`src/rtl/mem_access_stage.sv`:
```
// Memory-access stage: issues aligned loads/stores on the data bus through a
// request/grant/response handshake, stalls upstream while a transaction is
// outstanding, and registers the write-back signals (acts as MEM/WB register).
module mem_access_stage #(
  parameter int TIMEOUT = 16
) (
  input  logic        clk,
  input  logic        rst,
  input  logic        mem_valid,
  input  logic [31:0] mem_c,
  input  logic [31:0] mem_rD2,
  input  logic [31:0] mem_ext,
  input  logic [31:0] mem_pc4,
  input  logic        mem_ram_we,
  input  logic        mem_ram_re,
  input  logic [1:0]  mem_size,
  input  logic        mem_unsigned,
  input  logic        mem_rf_we,
  input  logic [1:0]  mem_rf_wsel,
  input  logic [4:0]  mem_wR,
  output logic        mem_stall,
  output logic        dbus_req,
  output logic        dbus_we,
  output logic [31:0] dbus_addr,
  output logic [31:0] dbus_wdata,
  output logic [3:0]  dbus_be,
  input  logic        dbus_gnt,
  input  logic        dbus_rvalid,
  input  logic [31:0] dbus_rdata,
  output logic        wb_valid,
  output logic        wb_rf_we,
  output logic [4:0]  wb_wR,
  output logic [31:0] wb_wD,
  output logic [31:0] wb_pc4,
  output logic        wb_misalign,
  output logic        wb_bus_err
);

  localparam int CW = $clog2(TIMEOUT + 1);

  typedef enum logic [1:0] {S_IDLE, S_REQ, S_WAIT} state_t;

  state_t          state, state_next;
  logic [CW-1:0]   wait_cnt;

  logic            access;
  logic            is_byte;
  logic            is_half;
  logic            misaligned;
  logic            bus_access;
  logic            timeout;
  logic            done;
  logic            bus_err;
  logic            retire;
  logic [7:0]      ld_byte;
  logic [15:0]     ld_half;
  logic [31:0]     load_data;
  logic [31:0]     wb_sel_data;

  // Decode of the held instruction: access type, alignment and completion.
  assign access     = mem_valid & (mem_ram_we | mem_ram_re);
  assign is_byte    = (mem_size == 2'd0);
  assign is_half    = (mem_size == 2'd1);
  assign misaligned = access & ((is_half & mem_c[0]) |
                                (~is_byte & ~is_half & (mem_c[1:0] != 2'b00)));
  assign bus_access = access & ~misaligned;
  assign timeout    = (state == S_WAIT) & (wait_cnt == CW'(TIMEOUT - 1));
  assign done       = (state == S_WAIT) & (dbus_rvalid | timeout);
  assign bus_err    = bus_access & (state == S_WAIT) & ~dbus_rvalid & timeout;
  assign mem_stall  = bus_access & ~done;
  assign retire     = mem_valid & ~mem_stall;

  assign dbus_req   = bus_access & ((state == S_IDLE) | (state == S_REQ));
  assign dbus_addr  = {mem_c[31:2], 2'b00};

  // Store lane replication and byte enables; loads read the full word.
  always_comb begin
    dbus_we    = bus_access & mem_ram_we;
    dbus_wdata = mem_rD2;
    dbus_be    = 4'b1111;
    if (mem_ram_we) begin
      if (is_byte) begin
        dbus_wdata = {4{mem_rD2[7:0]}};
        dbus_be    = 4'b0001 << mem_c[1:0];
      end else if (is_half) begin
        dbus_wdata = {2{mem_rD2[15:0]}};
        dbus_be    = mem_c[1] ? 4'b1100 : 4'b0011;
      end
    end
  end

  // Extract the addressed byte/half from the read word and extend it.
  always_comb begin
    ld_byte   = dbus_rdata[7:0];
    ld_half   = mem_c[1] ? dbus_rdata[31:16] : dbus_rdata[15:0];
    load_data = dbus_rdata;
    case (mem_c[1:0])
      2'd1:    ld_byte = dbus_rdata[15:8];
      2'd2:    ld_byte = dbus_rdata[23:16];
      2'd3:    ld_byte = dbus_rdata[31:24];
      default: ld_byte = dbus_rdata[7:0];
    endcase
    if (is_byte) begin
      load_data = {{24{~mem_unsigned & ld_byte[7]}}, ld_byte};
    end else if (is_half) begin
      load_data = {{16{~mem_unsigned & ld_half[15]}}, ld_half};
    end
  end

  // Write-back data select.
  always_comb begin
    wb_sel_data = mem_c;
    case (mem_rf_wsel)
      2'd1:    wb_sel_data = load_data;
      2'd2:    wb_sel_data = mem_pc4;
      2'd3:    wb_sel_data = mem_ext;
      default: wb_sel_data = mem_c;
    endcase
  end

  // Bus handshake next-state: request until granted, then wait for a response.
  always_comb begin
    state_next = state;
    case (state)
      S_IDLE: begin
        if (bus_access) state_next = dbus_gnt ? S_WAIT : S_REQ;
      end
      S_REQ: begin
        if (!bus_access)   state_next = S_IDLE;
        else if (dbus_gnt) state_next = S_WAIT;
      end
      S_WAIT: begin
        if (done) state_next = S_IDLE;
      end
      default: state_next = S_IDLE;
    endcase
  end

  // State register.
  always_ff @(posedge clk or negedge rst) begin
    if (!rst) state <= S_IDLE;
    else      state <= state_next;
  end

  // Response timeout counter: zero on WAIT entry, counts while still waiting.
  always_ff @(posedge clk or negedge rst) begin
    if (!rst) begin
      wait_cnt <= '0;
    end else if ((state == S_WAIT) && (state_next == S_WAIT)) begin
      wait_cnt <= wait_cnt + CW'(1);
    end else begin
      wait_cnt <= '0;
    end
  end

  // Write-back register: capture on retire, otherwise drop valid and hold data.
  always_ff @(posedge clk or negedge rst) begin
    if (!rst) begin
      wb_valid    <= 1'b0;
      wb_rf_we    <= 1'b0;
      wb_wR       <= 5'd0;
      wb_wD       <= 32'd0;
      wb_pc4      <= 32'd0;
      wb_misalign <= 1'b0;
      wb_bus_err  <= 1'b0;
    end else if (retire) begin
      wb_valid    <= 1'b1;
      wb_rf_we    <= mem_rf_we & (mem_wR != 5'd0) & ~misaligned & ~bus_err;
      wb_wR       <= mem_wR;
      wb_wD       <= wb_sel_data;
      wb_pc4      <= mem_pc4;
      wb_misalign <= misaligned;
      wb_bus_err  <= bus_err;
    end else begin
      wb_valid    <= 1'b0;
      wb_rf_we    <= 1'b0;
      wb_misalign <= 1'b0;
      wb_bus_err  <= 1'b0;
    end
  end

endmodule

```
`config.mk`:
```
export PLATFORM = ihp-sg13g2
export DESIGN_NAME = mem_access_stage
export DESIGN_NICKNAME = d
export VERILOG_FILES = /design/src/rtl/mem_access_stage.sv
export SDC_FILE = /design/constraint.sdc
export NUM_CORES = 1
export LEC_CHECK = 0
export CORE_MARGIN = 25
export CORE_UTILIZATION = 55
export DETAILED_ROUTE_END_ITERATION = 10
export DONT_BUFFER_PORTS = 1
export PLACE_DENSITY_LB_ADDON = 0.08
export SETUP_SLACK_MARGIN = 0.2
export SLEW_MARGIN = 20
export SYNTH_ARGS = -nofsm -noshare
export SYNTH_HDL_FRONTEND = slang
export SYNTH_SLANG_ARGS = --single-unit
```
`constraint.sdc`:
```
create_clock -name clk -period 1.2 [get_ports clk]
set_input_delay 0.24 -clock clk [delete_from_list [all_inputs] [get_ports clk]]
set_output_delay 0.24 -clock clk [all_outputs]
set_load 0.02 [all_outputs]
```
-- Word level (Yosys, flattened, before mapping)
Index checks and enable logic that the tools add are counted.
- register bits after elaboration: 80
- bits of input ports: 178
- output and inout bits: 144
- equal/unequal tests: 11
- reduce and logical (&&, ||, !) cells: 5
- shift-type cells: 1
- add/subtract/negate cells: 1
- multiplexer cells: 23
- bitwise gates (word level): 32
- operator list (operator ; count):
    $mux W32 ; 5
    $pmux W32 S3 ; 1
    $pmux W8 S3 ; 1
    $and A1 B1 Y1 ; 20
    $mux W16 ; 1
    $mux W4 ; 4
    $eq A2 B2 Y1 const B ; 6
    $mux W2 ; 5
    $eq A2 B1 Y1 const B ; 4
    $not A1 Y1 ; 8
    $pmux W2 S3 ; 1
    $add A5 B1 Y5 const B ; 1
    $eq A5 B4 Y1 const B ; 1
    $mux W5 ; 1
    $reduce_bool A5 Y1 ; 1
    $logic_not A2 Y1 ; 2
    $mux W1 ; 4
    $or A1 B1 Y1 ; 4
    $shl A1 B2 Y4 const A ; 1
    $reduce_bool A2 Y1 ; 1
    $logic_and A1 B1 Y1 ; 1

-- Depth between registers and ports, before layout
Gate-level depths: netlist of the first run.
- word-level depth: 14
- gate-level depth with buffers: 10
- gate-level depth less buffers: 6

-- Worst setup path after synthesis of the first run
Ideal clock, no wire load.
- path type: input -> register
- from: input mem_c[0]
- to: register wb_pc4[10]
- arrival: 1.195 ns
- required time: 1.078 ns
- stages on the path: 10
- slack: -0.117 ns
- cells stage by stage: buf_8 > a21o_1 > a21o_1 > buf_4 > a21o_2 > buf_8 > nand2_2 > buf_16 > buf_16 > mux2_1
- cells in the longest elaborated chain, start to end: 9
- elaborated cells between the ends (all ways): 10
- those cells by class: bitwise: 9; reduce/logical: 1
- ends and longest elaborated chain (what ; line ; text):
    start: declaration ; 10 ; input logic [31:0] mem_c,
    $reduce_bool A2 Y1 ; 65 ; (~is_byte & ~is_half & (mem_c[1:0] != 2'b00)));
    $and A1 B1 Y1 ; 65 ;
    $or A1 B1 Y1 (*) ; 64 ; assign misaligned = access & ((is_half & mem_c[0]) |
    $and A1 B1 Y1 (*) ; 64 ;
    $not A1 Y1 (*) ; 66 ; assign bus_access = access & ~misaligned;
    $and A1 B1 Y1 (*) ; 66 ;
    $and A1 B1 Y1 (*) ; 70 ; assign mem_stall = bus_access & ~done;
    $not A1 Y1 (*) ; 71 ; assign retire = mem_valid & ~mem_stall;
    $and A1 B1 Y1 (*) ; 71 ;
    end signal: assignment ; 171 ; wb_pc4 <= mem_pc4;
    end: declaration ; 34 ; output logic [31:0] wb_pc4,
Mark *: on every way between the ends. The rest lies on a longest branch, timed or not.
A chain may end at the register's enable or synchronous reset.

-- Worst setup path after layout of the first run
- from: register wait_cnt[3]
- to: output mem_stall
- cells in the longest elaborated chain, start to end: 6
- ends and longest elaborated chain (what ; line ; text):
    start: declaration ; 44 ; logic [CW-1:0] wait_cnt;
    start signal: assignment ; 150 ; wait_cnt <= wait_cnt + CW'(1);
    $eq A5 B4 Y1 ; 67 ; assign timeout = (state == S_WAIT) & (wait_cnt == CW'(TIMEOUT - 1));
    $and A1 B1 Y1 ; 67 ;
    $or A1 B1 Y1 ; 68 ; assign done = (state == S_WAIT) & (dbus_rvalid | timeout);
    $and A1 B1 Y1 ; 68 ;
    $not A1 Y1 ; 70 ;
    $and A1 B1 Y1 ; 70 ;
    end: declaration ; 21 ; output logic mem_stall,
Every way passes these cells.

==> key figures, run 1 <==
Routing
  • Metal4 WL: 836 um
  • DR top layer: Metal5
  • Antenna-violating nets left: 0
  • Post-route DRC violation count: 0
  • Vias per cell: 7.41
  • Initial DRT Pass Iterations: 4
  • Routed vias: between 4000 and 5000
  • Drt wl/cell: roughly 45 um
  • Final wirelength: 28700 um
  • Initial DRC count: about 330
  • Metal3 WL post-DR: 13300 um
  • Wl on Metal2: 14500 um

Global route
  • Global-route wire length before repair: 40300 um
  • Grt ovf: 0
  • Tot GR Track Use: 11.1%
  • Vias in the first global route: 4723
  • Largest net degree at the start of global routing: 81
  • Antenna violations before repair: 0

Synth
  • Largest area contributor in the synthesized netlist: dfrbpq_1
  • Mapped cell area: roughly 0.0097 mm2
  • Synth top area share: between 40% and 50%
  • Syn_area_per_cell: 15.6 um2
  • Top cells by area, synth: dfrbpq_1 40%, mux2_1 12%, a21oi_1 10%, buf_1 5.4%, a221oi_1 3.4%
  • Netlist cell types: 32
  • Post-synth top flop: dfrbpq_1
  • Yosys reg bits: 80
  • Synth warnings: 1
  • Cell count after synthesis: 623
  • Register area share after synthesis: about 40%

Timing
  • Period Utilization, post-route: 115%
  • Final Critical Period: 1.38 ns
  • Final setup vio count: roughly 70
  • Max-fanout violation count: 1
  • RSZ-0062 raised after global routing: yes
  • Slew HR: 87.7%
  • Hold Slack: about 0.015 ns
  • Setup ws final: -0.175 ns
  • F_max: roughly 730 MHz
  • Post-route clock skew: 0.00714 ns
  • Slew Limit Fails: 0
  • Fin. Hold Viols: 0
  • Worst-Margin Slew: 0.308 ns

Clocking
  • Clock sink count: 80
  • Root buf cell: buf_4
  • H-tree levels: 4
  • CTS tree: built
  • Max Buffers Root-to-Sink: 2
  • Clk slew on worst S/H paths: 0.04 ns
  • Clk Latency, worst-skew pair: about 0.34 ns
  • Cts bufs inserted: 17

Final layout
  • Share of layout cells above drive strength 1: 14.6%
  • Post-Route Utilization: 62.5%
  • Layout Area Growth over Synthesis: 9.24%
  • ANT cells: 0
  • Final non-filler cell total: roughly 640
  • Nets: around 820

Critical path
  • WP data arrival: around 1.1 ns
  • CP required: around 0.96 ns
  • Crit path from: wait_cnt[3]$_DFF_PN0_
  • Startpoint types: flop
  • RR Startpoint: wait_cnt[3]$_DFF_PN0_
  • CP max FO: 2
  • CP Class: reg -> out
  • CP Capture Type: output pin

Place
  • Buffers on Ports: 0
  • HPWL Detailed: ~23000 um
  • DP Worst Slack: -0.0434 ns
  • Placed cells: 585
  • GP Congestion: 0.620

Die
  • Die ar.: around 0.034 mm2
  • Rows: 34
  • Starting Density: 57.2%
  • TAP cells: 0
  • # IOs: 322
  • Chip height: 183 um
  • Die Width: 183 um
  • Core area: 0.0170 mm2

Hold path
  • Hold Path Class: in -> async

Pwr
  • Leakage dissipation: 476 nW
  • PwrDens: 662 mW/mm2
  • Total power: 7.04 mW
  • Worst VDD drop: around 6500 uV

Outcome
  • Failing checks: fanout limit, setup timing
  • Status: finished with violations

Flow run
  • Max cap viols: 0
-- state kept, by name, indices dropped and copies added (netlist names) --
| register | flops |
|---|---|
| wb_pc4 | 32 |
| state | 2 |
| wb_misalign | 1 |
| wb_bus_err | 1 |
| wb_rf_we | 1 |
| wb_valid | 1 |
| wb_wD | 32 |
| wait_cnt | 5 |
| wb_wR | 5 |
-- path summary, 6_finish.rpt --
kind                                           to  cells past startpoint  slack, ns
hold reg to reg                state[0]$_DFF_PN0_                      1       0.29
min in group clk            wb_wD[22]$_DFFE_PN0P_                      2       0.03
setup / recovery                        mem_stall                      6      -0.18
max in group asynchronous    wb_wR[3]$_DFFE_PN0P_                      1       0.72
hold / removal             wb_pc4[18]$_DFFE_PN0P_                      0       0.01
setup reg to reg            wb_pc4[5]$_DFFE_PN0P_                      8      -0.10
-- layout make-up --
class,count,area [um2]
fillers,870,6390
repair buffers,94,1400
inverters,15,109
flip-flops and latches,80,3920
clock buffers,17,392
tie cells,2,14.5
multi-input cells,427,4800
-- kinds of logic (layout without fill, tap and decap cells) --
family	count (synthesis)	count (layout)	share of synthesized area, %
mux	65	65	12.3
xor+xnor	3	3	0.447
simple gates	159	159	14.3
other cells	1	2	0.0745
flops	80	80	40.2
buf+inv	115	126	11.4
compound gates	200	200	21.1
-- per-layer routing --
metal	up-vias	global-route usage (%)
Metal2	2290	26.7
Metal3	144	18.5
Metal1	2271	-
Metal5	-	0
Metal4	2	0.187
-- timing repair --
action                     4_1_cts  5_1_grt
setup endpoints to repair       98       94
hold buffers                     1       21
resized for setup               43       13
pin swaps                        7        5
hold endpoints to repair         2       24
setup buffers                    6        5
-- power by group --
part | switching (mW) | internal, mW
Sequential | 0.403 | 3.98
Clock | 0.707 | 1.00
Combinational | 0.420 | 0.519
Total | 1.53 | 5.51
-- stage by stage --
| stage | TNS (ns) | area, um2 |
|---|---|---|
| 2_1_floorplan | -3.86 | 9940 |
| 3_3_place_gp | -0.253 | 9480 |
| 3_5_place_dp | -0.618 | 9480 |
| 4_1_cts | -3.91 | 10200 |
| 5_1_grt | -10.30 | 10600 |
| 6_report | -4.52 | 10600 |
-- synth_stat cells (4+ instances only) --
| cell | instances |
|---|---|
| inv_1 | 14 |
| nand4_1 | 18 |
| nor2b_1 | 27 |
| a22oi_1 | 24 |
| nand2_1 | 44 |
| a221oi_1 | 23 |
| dfrbpq_1 | 80 |
| mux2_1 | 64 |
| a21oi_1 | 109 |
| nand2b_1 | 19 |
| buf_1 | 73 |
| a21o_1 | 19 |
| buf_2 | 15 |
| buf_8 | 4 |
| o21ai_1 | 24 |
| and3_1 | 8 |
| nand3_1 | 11 |
| buf_16 | 5 |
| nor2_1 | 22 |
-- layout by cell type (no fill, tap or decap), types with 12 or more instances in the layout --
master and instances:
nand2b_1 19, nor2_1 19, mux2_2 15, buf_2 13, mux2_1 49, inv_1 12, a221oi_1 23, nand2_1 44
nor2b_1 27, buf_8 41, buf_1 30, nand4_1 18, a21oi_1 100, dlygate4sd3_1 22, a22oi_1 24, a21o_1 19
dfrbpq_1 80, o21ai_1 24
-- critical path, cell delays in order (launching register included) --
cell,delay [ns]
dfrbpq_1,0.19
nand4_1,0.16
o21ai_1,0.13
a21o_2,0.15
buf_8,0.08
buf_16,0.07
inv_8,0.02
No activity file was read; power rests on OpenSTA's default activity.
==> run 2: changes to the inputs <==
Settings changed: PLACE_DENSITY set to 0.75, PLACE_DENSITY_LB_ADDON 0.08 to unset.
==> key figures, run 2 (synthesis results as in run 1) <==
Final layout
  • Nets: 836 (+2.6%)
  • Commonest cells after routing, fill and taps aside: 80 x dfrbpq_1, 77 x a21oi_1, 49 x mux2_1, 49 x buf_1, 44 x nand2_1
  • Layout Area Growth over Synthesis: 15.8%
  • Largest regs: wb_pc4 (32), wb_wD (32)
  • Share of layout cells above drive strength 1: 18.4% (+3.8 points)
  • Commonest non-fill, non-tap cell in the layout: dfrbpq_1
  • ANT cells: 0 (unchanged)

Timing
  • Slew Limit Fails: 0 (unchanged)
  • Slew HR: 88.5% (+0.82 points)
  • Fin. Hold Viols: 0 (unchanged)
  • Max-fanout violation count: 1 (unchanged)
  • Setup ws final: -0.312 ns (-0.136 ns)
  • RSZ-0062 raised after global routing: yes
  • Period Utilization, post-route: 126% (+11 points)
  • Post-route clock skew: 0.00746 ns (+0.000325 ns)
  • Final Critical Period: 1.51 ns (+0.136 ns)
  • F_max: 661 MHz (-9.0%)
  • Worst-Margin Slew: 0.287 ns (-0.0205 ns)
  • Final setup vio count: 75 (+5.6%)

Critical path
  • WP data arrival: 1.71 ns (+0.57 ns)
  • CP required: 1.40 ns (+0.44 ns)
  • CP max FO: 2 (unchanged)
  • Reg-to-Reg End: wb_rf_we$_DFF_PN0_
  • RR Startpoint: wait_cnt[2]$_DFF_PN0_
  • Worst path max stage delay: 0.19 ns (about the same)
  • Crit path buf inv count: 9 (+6)
  • CP Capture Type: flop
  • Flop2flop setup slack: -0.31 ns (-0.21 ns)
  • Reg2reg path depth: 14 (+6)
  • Startpoint types: flop
  • Slowest-stage cell, CP: dfrbpq_1
  • Critical Path, Cell by Cell: nand4_1 > buf_1 > buf_1 > buf_1 > buf_1 > buf_2 > buf_8 > buf_8 > buf_8 > buf_8 > nor2_2 > nand2b_1 > a21oi_2 > nor3_2
  • CP Class: reg -> reg
  • Crit-path leading delay family: buffers and inverters

Global route
  • Largest net degree at the start of global routing: 81 (unchanged)
  • Grt ovf: 0 (unchanged)
  • Tot GR Track Use: 11.3% (+0.11 points)
  • Vias in the first global route: 4660 (-1.3%)
  • Global-route wire length before repair: 40300 um (about the same)
  • Antenna violations before repair: 0 (unchanged)

Pwr
  • Sw Share: 22.1% (+0.38 points)
  • Net Switching: 1.59 mW (+3.9%)
  • Total power: 7.18 mW (+2.1%)
  • Clock power share: 24.1% (-0.2 points)
  • Worst VDD drop: 16200 uV (+150%)
  • Logic pwr share: 14.9% (+1.6 points)
  • Leakage dissipation: 462 nW (-2.9%)
  • Part of the power in registers: 61.0% (-1.3 points)
  • PwrDens: 637 mW/mm2 (-3.7%)
  • Int Pwr: 5.59 mW (+1.6%)

Routing
  • Antenna-violating nets left: 0 (unchanged)
  • Initial DRC count: 383 (+18%)
  • Drt wl/cell: 45.5 um (+0.86%)
  • Metal4 WL: 945 um (+13%)
  • Wl on Metal2: 15600 um (+7.8%)
  • Post-route DRC violation count: 0 (unchanged)
  • Initial DRT Pass Iterations: 4 (unchanged)
  • Routed vias: 4858 (+3.2%)
  • DR top layer: Metal4
  • Final wirelength: 29900 um (+4.2%)
  • Metal3 WL post-DR: 13300 um (-0.23%)
  • Vias per cell: 7.41 (about the same)

Place
  • HPWL Detailed: 23200 um (+0.12%)
  • GP Congestion: 0.620 (about the same)
  • Buffers on Ports: 0 (unchanged)
  • DP Worst Slack: -0.0312 ns (+0.0122 ns)

Clocking
  • H-tree levels: 4 (unchanged)
  • CTS tree: built
  • Root buf cell: buf_4
  • Clk slew on worst S/H paths: 0.04 ns (about the same)
  • Clk Latency, worst-skew pair: 0.33 ns (about the same)
  • Max Buffers Root-to-Sink: 2 (unchanged)
  • Cts bufs inserted: 17 (unchanged)
  • Clock sink count: 80 (unchanged)

Die
  • Starting Density: 57.2% (unchanged)
  • Core area: 0.0170 mm2 (unchanged)
  • Die ar.: 0.0335 mm2 (unchanged)
  • TAP cells: 0 (unchanged)
  • Die Width: 183 um (unchanged)
  • Chip height: 183 um (unchanged)
  • Rows: 34 (unchanged)
  • # IOs: 322 (unchanged)

Outcome
  • Failing checks: fanout limit, setup timing
  • Status: finished with violations

Hold path
  • Hold Path Class: in -> async

Flow run
  • Max cap viols: 0 (unchanged)
## run 2: cell types whose count changed in the layout (fill, tap and decap cells not counted), moves of 4 or more
cell	change
a21oi_1	-23
a21oi_2	+23
buf_1	+19
buf_16	+12
buf_2	-4
buf_8	-5
## run 2: area by class of cell
| type | count | area, um2 |
|---|---|---|
| Clock buffer | 17 | 392 |
| Fill cell | 789 | 5750 |
| Inverter | 15 | 112 |
| Multi-Input combinational cell | 427 | 4930 |
| Sequential cell | 80 | 3920 |
| Tie cell | 2 | 14.5 |
| Timing Repair Buffer | 115 | 1910 |
## run 2: worst max path at each step
stage	start	to	slack [ns]	cells after the start
after floorplan	mem_c[0]	wb_pc4[10]$_DFFE_PN0P_	-0.10	10
after global placement	mem_size[0]	wb_wD[29]$_DFFE_PN0P_	0.004	9
after detailed placement	mem_c[1]	wb_wD[26]$_DFFE_PN0P_	-0.03	6
after CTS	wait_cnt[1]$_DFF_PN0_	wb_rf_we$_DFF_PN0_	-0.09	14
after global routing	wait_cnt[2]$_DFF_PN0_	wb_rf_we$_DFF_PN0_	-0.40	14
final	wait_cnt[2]$_DFF_PN0_	wb_rf_we$_DFF_PN0_	-0.31	14
## run 2: power by group through the flow
stage	Combinational (mW)	Sequential [mW]	Clock, mW
finish	1.07	4.39	1.73
global route	1.15	4.42	1.87
CTS	0.929	4.39	1.75
detailed placement	0.789	4.42	0
global placement	0.765	4.42	0
floorplan	0.811	4.30	0
## run 2: timing repair
action                                 in CTS  in global routing
gates cloned                                0                  0
pin swaps                                   7                 16
gates resized for setup                    69                 40
setup buffers                              24                 13
endpoints found under the hold margin       2                 19
setup endpoints to repair                  98                 92
hold buffers                                1                 19
## run 2: through the flow
step	hold slack, ns	cell area, um2	setup TNS [ns]	utilization (%)	std cells
6_report	0.0138	11300	-9.98	66.3	656
5_1_grt	0.000514	11300	-14.12	66.3	656
4_1_cts	0.0111	10500	-0.971	61.7	624
3_5_place_dp	0.257	9390	-0.158	55.1	582
3_3_place_gp	0.253	9390	0	55.1	582
2_1_floorplan	0.245	9940	-3.86	-	624
## run 2: layer usage
metal / up-vias / GRT usage (%)
Metal1: 2311 / -
Metal4: 0 / 0.120
Metal2: 2388 / 28.0
Metal5: - / 0
Metal3: 159 / 18.0
==> run 3: changes to the inputs <==
Settings changed: ABC_AREA set to 1.
==> key figures, run 3 <==
Hold path
  • Hold Path Class: in -> async

Synth
  • Largest family of logic cells by synthesized area: simple AND/OR/NAND/NOR gates
  • Yosys reg bits: 80 (unchanged)
  • Largest area contributor in the synthesized netlist: dfrbpq_1
  • Synth top area share: 40.4% (+0.13 points)
  • Top-count cell post-synth: nand2_1
  • Top cells by area, synth: dfrbpq_1 40%, nand2_1 9.3%, nor2_1 9.1%, o21ai_1 6.0%, nand3_1 5.4%
  • Simple-Gate Fraction of Synth Area: 32.3% (+18 points)
  • Post-synthesis mux area share: 1.50% (-11 points)
  • Synth warnings: 1 (unchanged)
  • Mapped cell area: 0.00971 mm2 (-0.34%)
  • Syn_area_per_cell: 12.9 um2 (-18%)
  • Cell count after synthesis: 753 (+21%)
  • Netlist cell types: 28 (-13%)
  • Register area share after synthesis: 40.4% (+0.13 points)
  • Post-synth top flop: dfrbpq_1
  • Post-synthesis compound-gate area fraction: 12.2% (-8.9 points)
  • Post-synthesis xor/xnor area fraction: 0% (-0.45 points)
  • Most frequent cells after synthesis: 125 x nand2_1, 122 x nor2_1, 80 x dfrbpq_1, 80 x inv_1, 64 x o21ai_1

Place
  • HPWL Detailed: 24500 um (+5.5%)
  • DP Worst Slack: -0.0711 ns (-0.0399 ns)
  • Buffers on Ports: 0 (unchanged)
  • GP Congestion: 0.598 (-3.6%)
  • Placement Cell Area: 0.00979 mm2 (+4.2%)
  • Placed cells: 747 (+28%)

Clocking
  • Clk slew on worst S/H paths: 0.04 ns (about the same)
  • Clk Latency, worst-skew pair: 0.34 ns (about the same)
  • H-tree levels: 4 (unchanged)
  • Clock sink count: 80 (unchanged)
  • CTS tree: built
  • Cts bufs inserted: 17 (unchanged)
  • Root buf cell: buf_4
  • Max Buffers Root-to-Sink: 2 (unchanged)

Timing
  • Slew Limit Fails: 0 (unchanged)
  • Fin. Hold Viols: 0 (unchanged)
  • Fin Setup TNS: -9.08 ns (+0.905 ns)
  • Worst-Margin Slew: 0.367 ns (+0.0797 ns)
  • RSZ-0062 raised after global routing: yes
  • Period Utilization, post-route: 121% (-4.8 points)
  • Max-fanout violation count: 1 (unchanged)
  • Final setup vio count: 78 (+4.0%)
  • Post-route clock skew: 0.00860 ns (+0.00114 ns)
  • Slew HR: 85.4% (-3.2 points)
  • F_max: 687 MHz (+3.9%)
  • Setup ws final: -0.255 ns (+0.0572 ns)
  • Final Critical Period: 1.45 ns (-0.0572 ns)

Die
  • Die Width: 183 um (-0.12%)
  • # IOs: 322 (unchanged)
  • Chip height: 183 um (-0.12%)
  • Core area: 0.0170 mm2 (-0.36%)
  • TAP cells: 0 (unchanged)
  • Rows: 34 (unchanged)
  • Die ar.: 0.0334 mm2 (-0.25%)
  • Starting Density: 57.2% (about the same)

Critical path
  • Crit path from: wait_cnt[2]$_DFF_PN0_
  • CP required: 1.39 ns (about the same)
  • Critical Path Sink: wait_cnt[1]$_DFF_PN0_
  • CP Capture Type: flop
  • CP Class: reg -> reg
  • Flop2flop setup slack: -0.25 ns (+0.06 ns)
  • RR Startpoint: wait_cnt[2]$_DFF_PN0_
  • WP data arrival: 1.65 ns (-0.06 ns)
  • CP max FO: 2 (unchanged)
  • Reg2reg path depth: 15 (+1)
  • Reg-to-Reg End: wait_cnt[1]$_DFF_PN0_
  • Startpoint types: flop

Outcome
  • Failing checks: fanout limit, setup timing
  • Status: finished with violations

Global route
  • Global-route wire length before repair: 44200 um (+9.8%)
  • Largest net degree at the start of global routing: 81 (unchanged)
  • Tot GR Track Use: 12.2% (+0.91 points)
  • Grt ovf: 0 (unchanged)
  • Vias in the first global route: 5399 (+16%)
  • Antenna violations before repair: 0 (unchanged)

Routing
  • Routed vias: 5463 (+12%)
  • Post-route DRC violation count: 0 (unchanged)
  • Vias per cell: 6.48 (-12%)
  • Initial DRT Pass Iterations: 5 (+1)
  • Antenna-violating nets left: 0 (unchanged)
  • Final wirelength: 31500 um (+5.6%)
  • Drt wl/cell: 37.4 um (-18%)
  • Initial DRC count: 389 (+1.6%)

Final layout
  • Share of layout cells above drive strength 1: 21.9% (+3.5 points)
  • Layout Area Growth over Synthesis: 25.4%
  • Commonest cells after routing, fill and taps aside: 108 x nor2_1, 87 x nand2_1, 78 x dfrbpq_1, 73 x inv_1, 68 x buf_1
  • Nets: 1008 (+21%)
  • ANT cells: 0 (unchanged)
  • Commonest non-fill, non-tap cell in the layout: nor2_1
  • Fin area: 0.0122 mm2 (+7.9%)
  • Largest regs: wb_pc4 (32), wb_wD (32)
  • Final non-filler cell total: 843 (+29%)

Pwr
  • Clock power share: 25.6% (+1.5 points)
  • Logic pwr share: 16.5% (+1.6 points)
  • Net Switching: 1.75 mW (+10%)
  • Part of the power in registers: 57.8% (-3.2 points)
  • Worst VDD drop: 6100 uV (-62%)
  • Int Pwr: 5.80 mW (+3.7%)
  • Sw Share: 23.2% (+1.0 points)
  • PwrDens: 620 mW/mm2 (-2.6%)
  • Leakage dissipation: 406 nW (-12%)

Flow run
  • Max cap viols: 0 (unchanged)
## run 3: cell types whose count changed after synthesis, moves of 15 or more
cell,previous run,this run
a21o_1,19,1
nand3_1,11,58
o21ai_1,24,64
nand2_1,44,125
mux2_1,64,8
inv_1,14,80
a21oi_1,109,3
buf_1,73,58
a22oi_1,24,8
nand4_1,18,0
nor2_1,22,122
## run 3: worst min-delay path by stage
stage,startpoint,end,cells after the start
after floorplan,wait_cnt[0]$_DFF_PN0_,wait_cnt[0]$_DFF_PN0_,1
after global placement,wait_cnt[0]$_DFF_PN0_,wait_cnt[0]$_DFF_PN0_,1
after detailed placement,wait_cnt[0]$_DFF_PN0_,wait_cnt[0]$_DFF_PN0_,1
after CTS,mem_pc4[15],wb_pc4[15]$_DFFE_PN0P_,2
after global routing,rst,wb_pc4[14]$_DFFE_PN0P_,0
final,rst,wb_pc4[14]$_DFFE_PN0P_,0
## run 3: what timing repair did
action                     CTS  global route
gates resized for setup    109            53
hold endpoints to repair     2             8
cloned                       0             0
hold buffers                 2             8
setup buffers               46             8
pin swaps                   19            24
setup endpoints to repair   94           105
## run 3: layer usage
layer   vias to the layer above  routed length (um)  global-route usage (%)  part of all wire [%]
Metal1                     2614                   -                       -                     -
Metal2                     2568               17200                    31.7                    54
Metal3                      278               12300                    17.1                    39
Metal4                        3                2090                    1.80                   6.6
Metal5                        -                  10                       0                 0.032
## run 3: through the flow
stage / util (%) / power (mW) / hold WS, ns
2_1_floorplan: - / 5.07 / 0.248
3_3_place_gp: 57.7 / 5.23 / 0.255
3_5_place_dp: 57.7 / 5.27 / 0.259
4_1_cts: 68.8 / 7.44 / 0.00848
5_1_grt: 71.7 / 7.83 / 0.00357
6_report: 71.7 / 7.55 / 0.0133
## run 3: area by class of cell
type / instances / area, um2
Tie cell: 2 / 14.5
Clock buffer: 32 / 501
Fill cell: 782 / 4790
Timing Repair Buffer: 139 / 2490
Multi-Input combinational cell: 507 / 4710
Inverter: 83 / 528
Sequential cell: 80 / 3920
## run 3: cells by family after synthesis
| logic type | count (synthesis) |
|---|---|
| multiplexers | 8 |
| AND/OR/NAND/NOR | 390 |
| flip-flops | 80 |
| buffers and inverters | 165 |
| other | 1 |
| AO/OA/AOI/OAI | 109 |
## run 3: power by group through the flow
stage               registers (mW)  logic [mW]  clock network [mW]
floorplan                     4.29       0.783                   0
global placement              4.40       0.835                   0
detailed placement            4.40       0.867                   0
CTS                           4.37        1.13                1.93
global route                  4.40        1.34                2.08
finish                        4.37        1.25                1.94
## run 3: worst max-delay path, cell delays in order (launching register included)
cell and delay (ns):
dfrbpq_1 0.18, nor2b_2 0.10, nand3_1 0.06, buf_1 0.08
buf_1 0.07, buf_1 0.06, buf_1 0.06, buf_1 0.06
buf_1 0.06, buf_1 0.06, buf_1 0.07, buf_2 0.08
buf_8 0.07, buf_1 0.07, nand2b_1 0.09, nor3_1 0.13
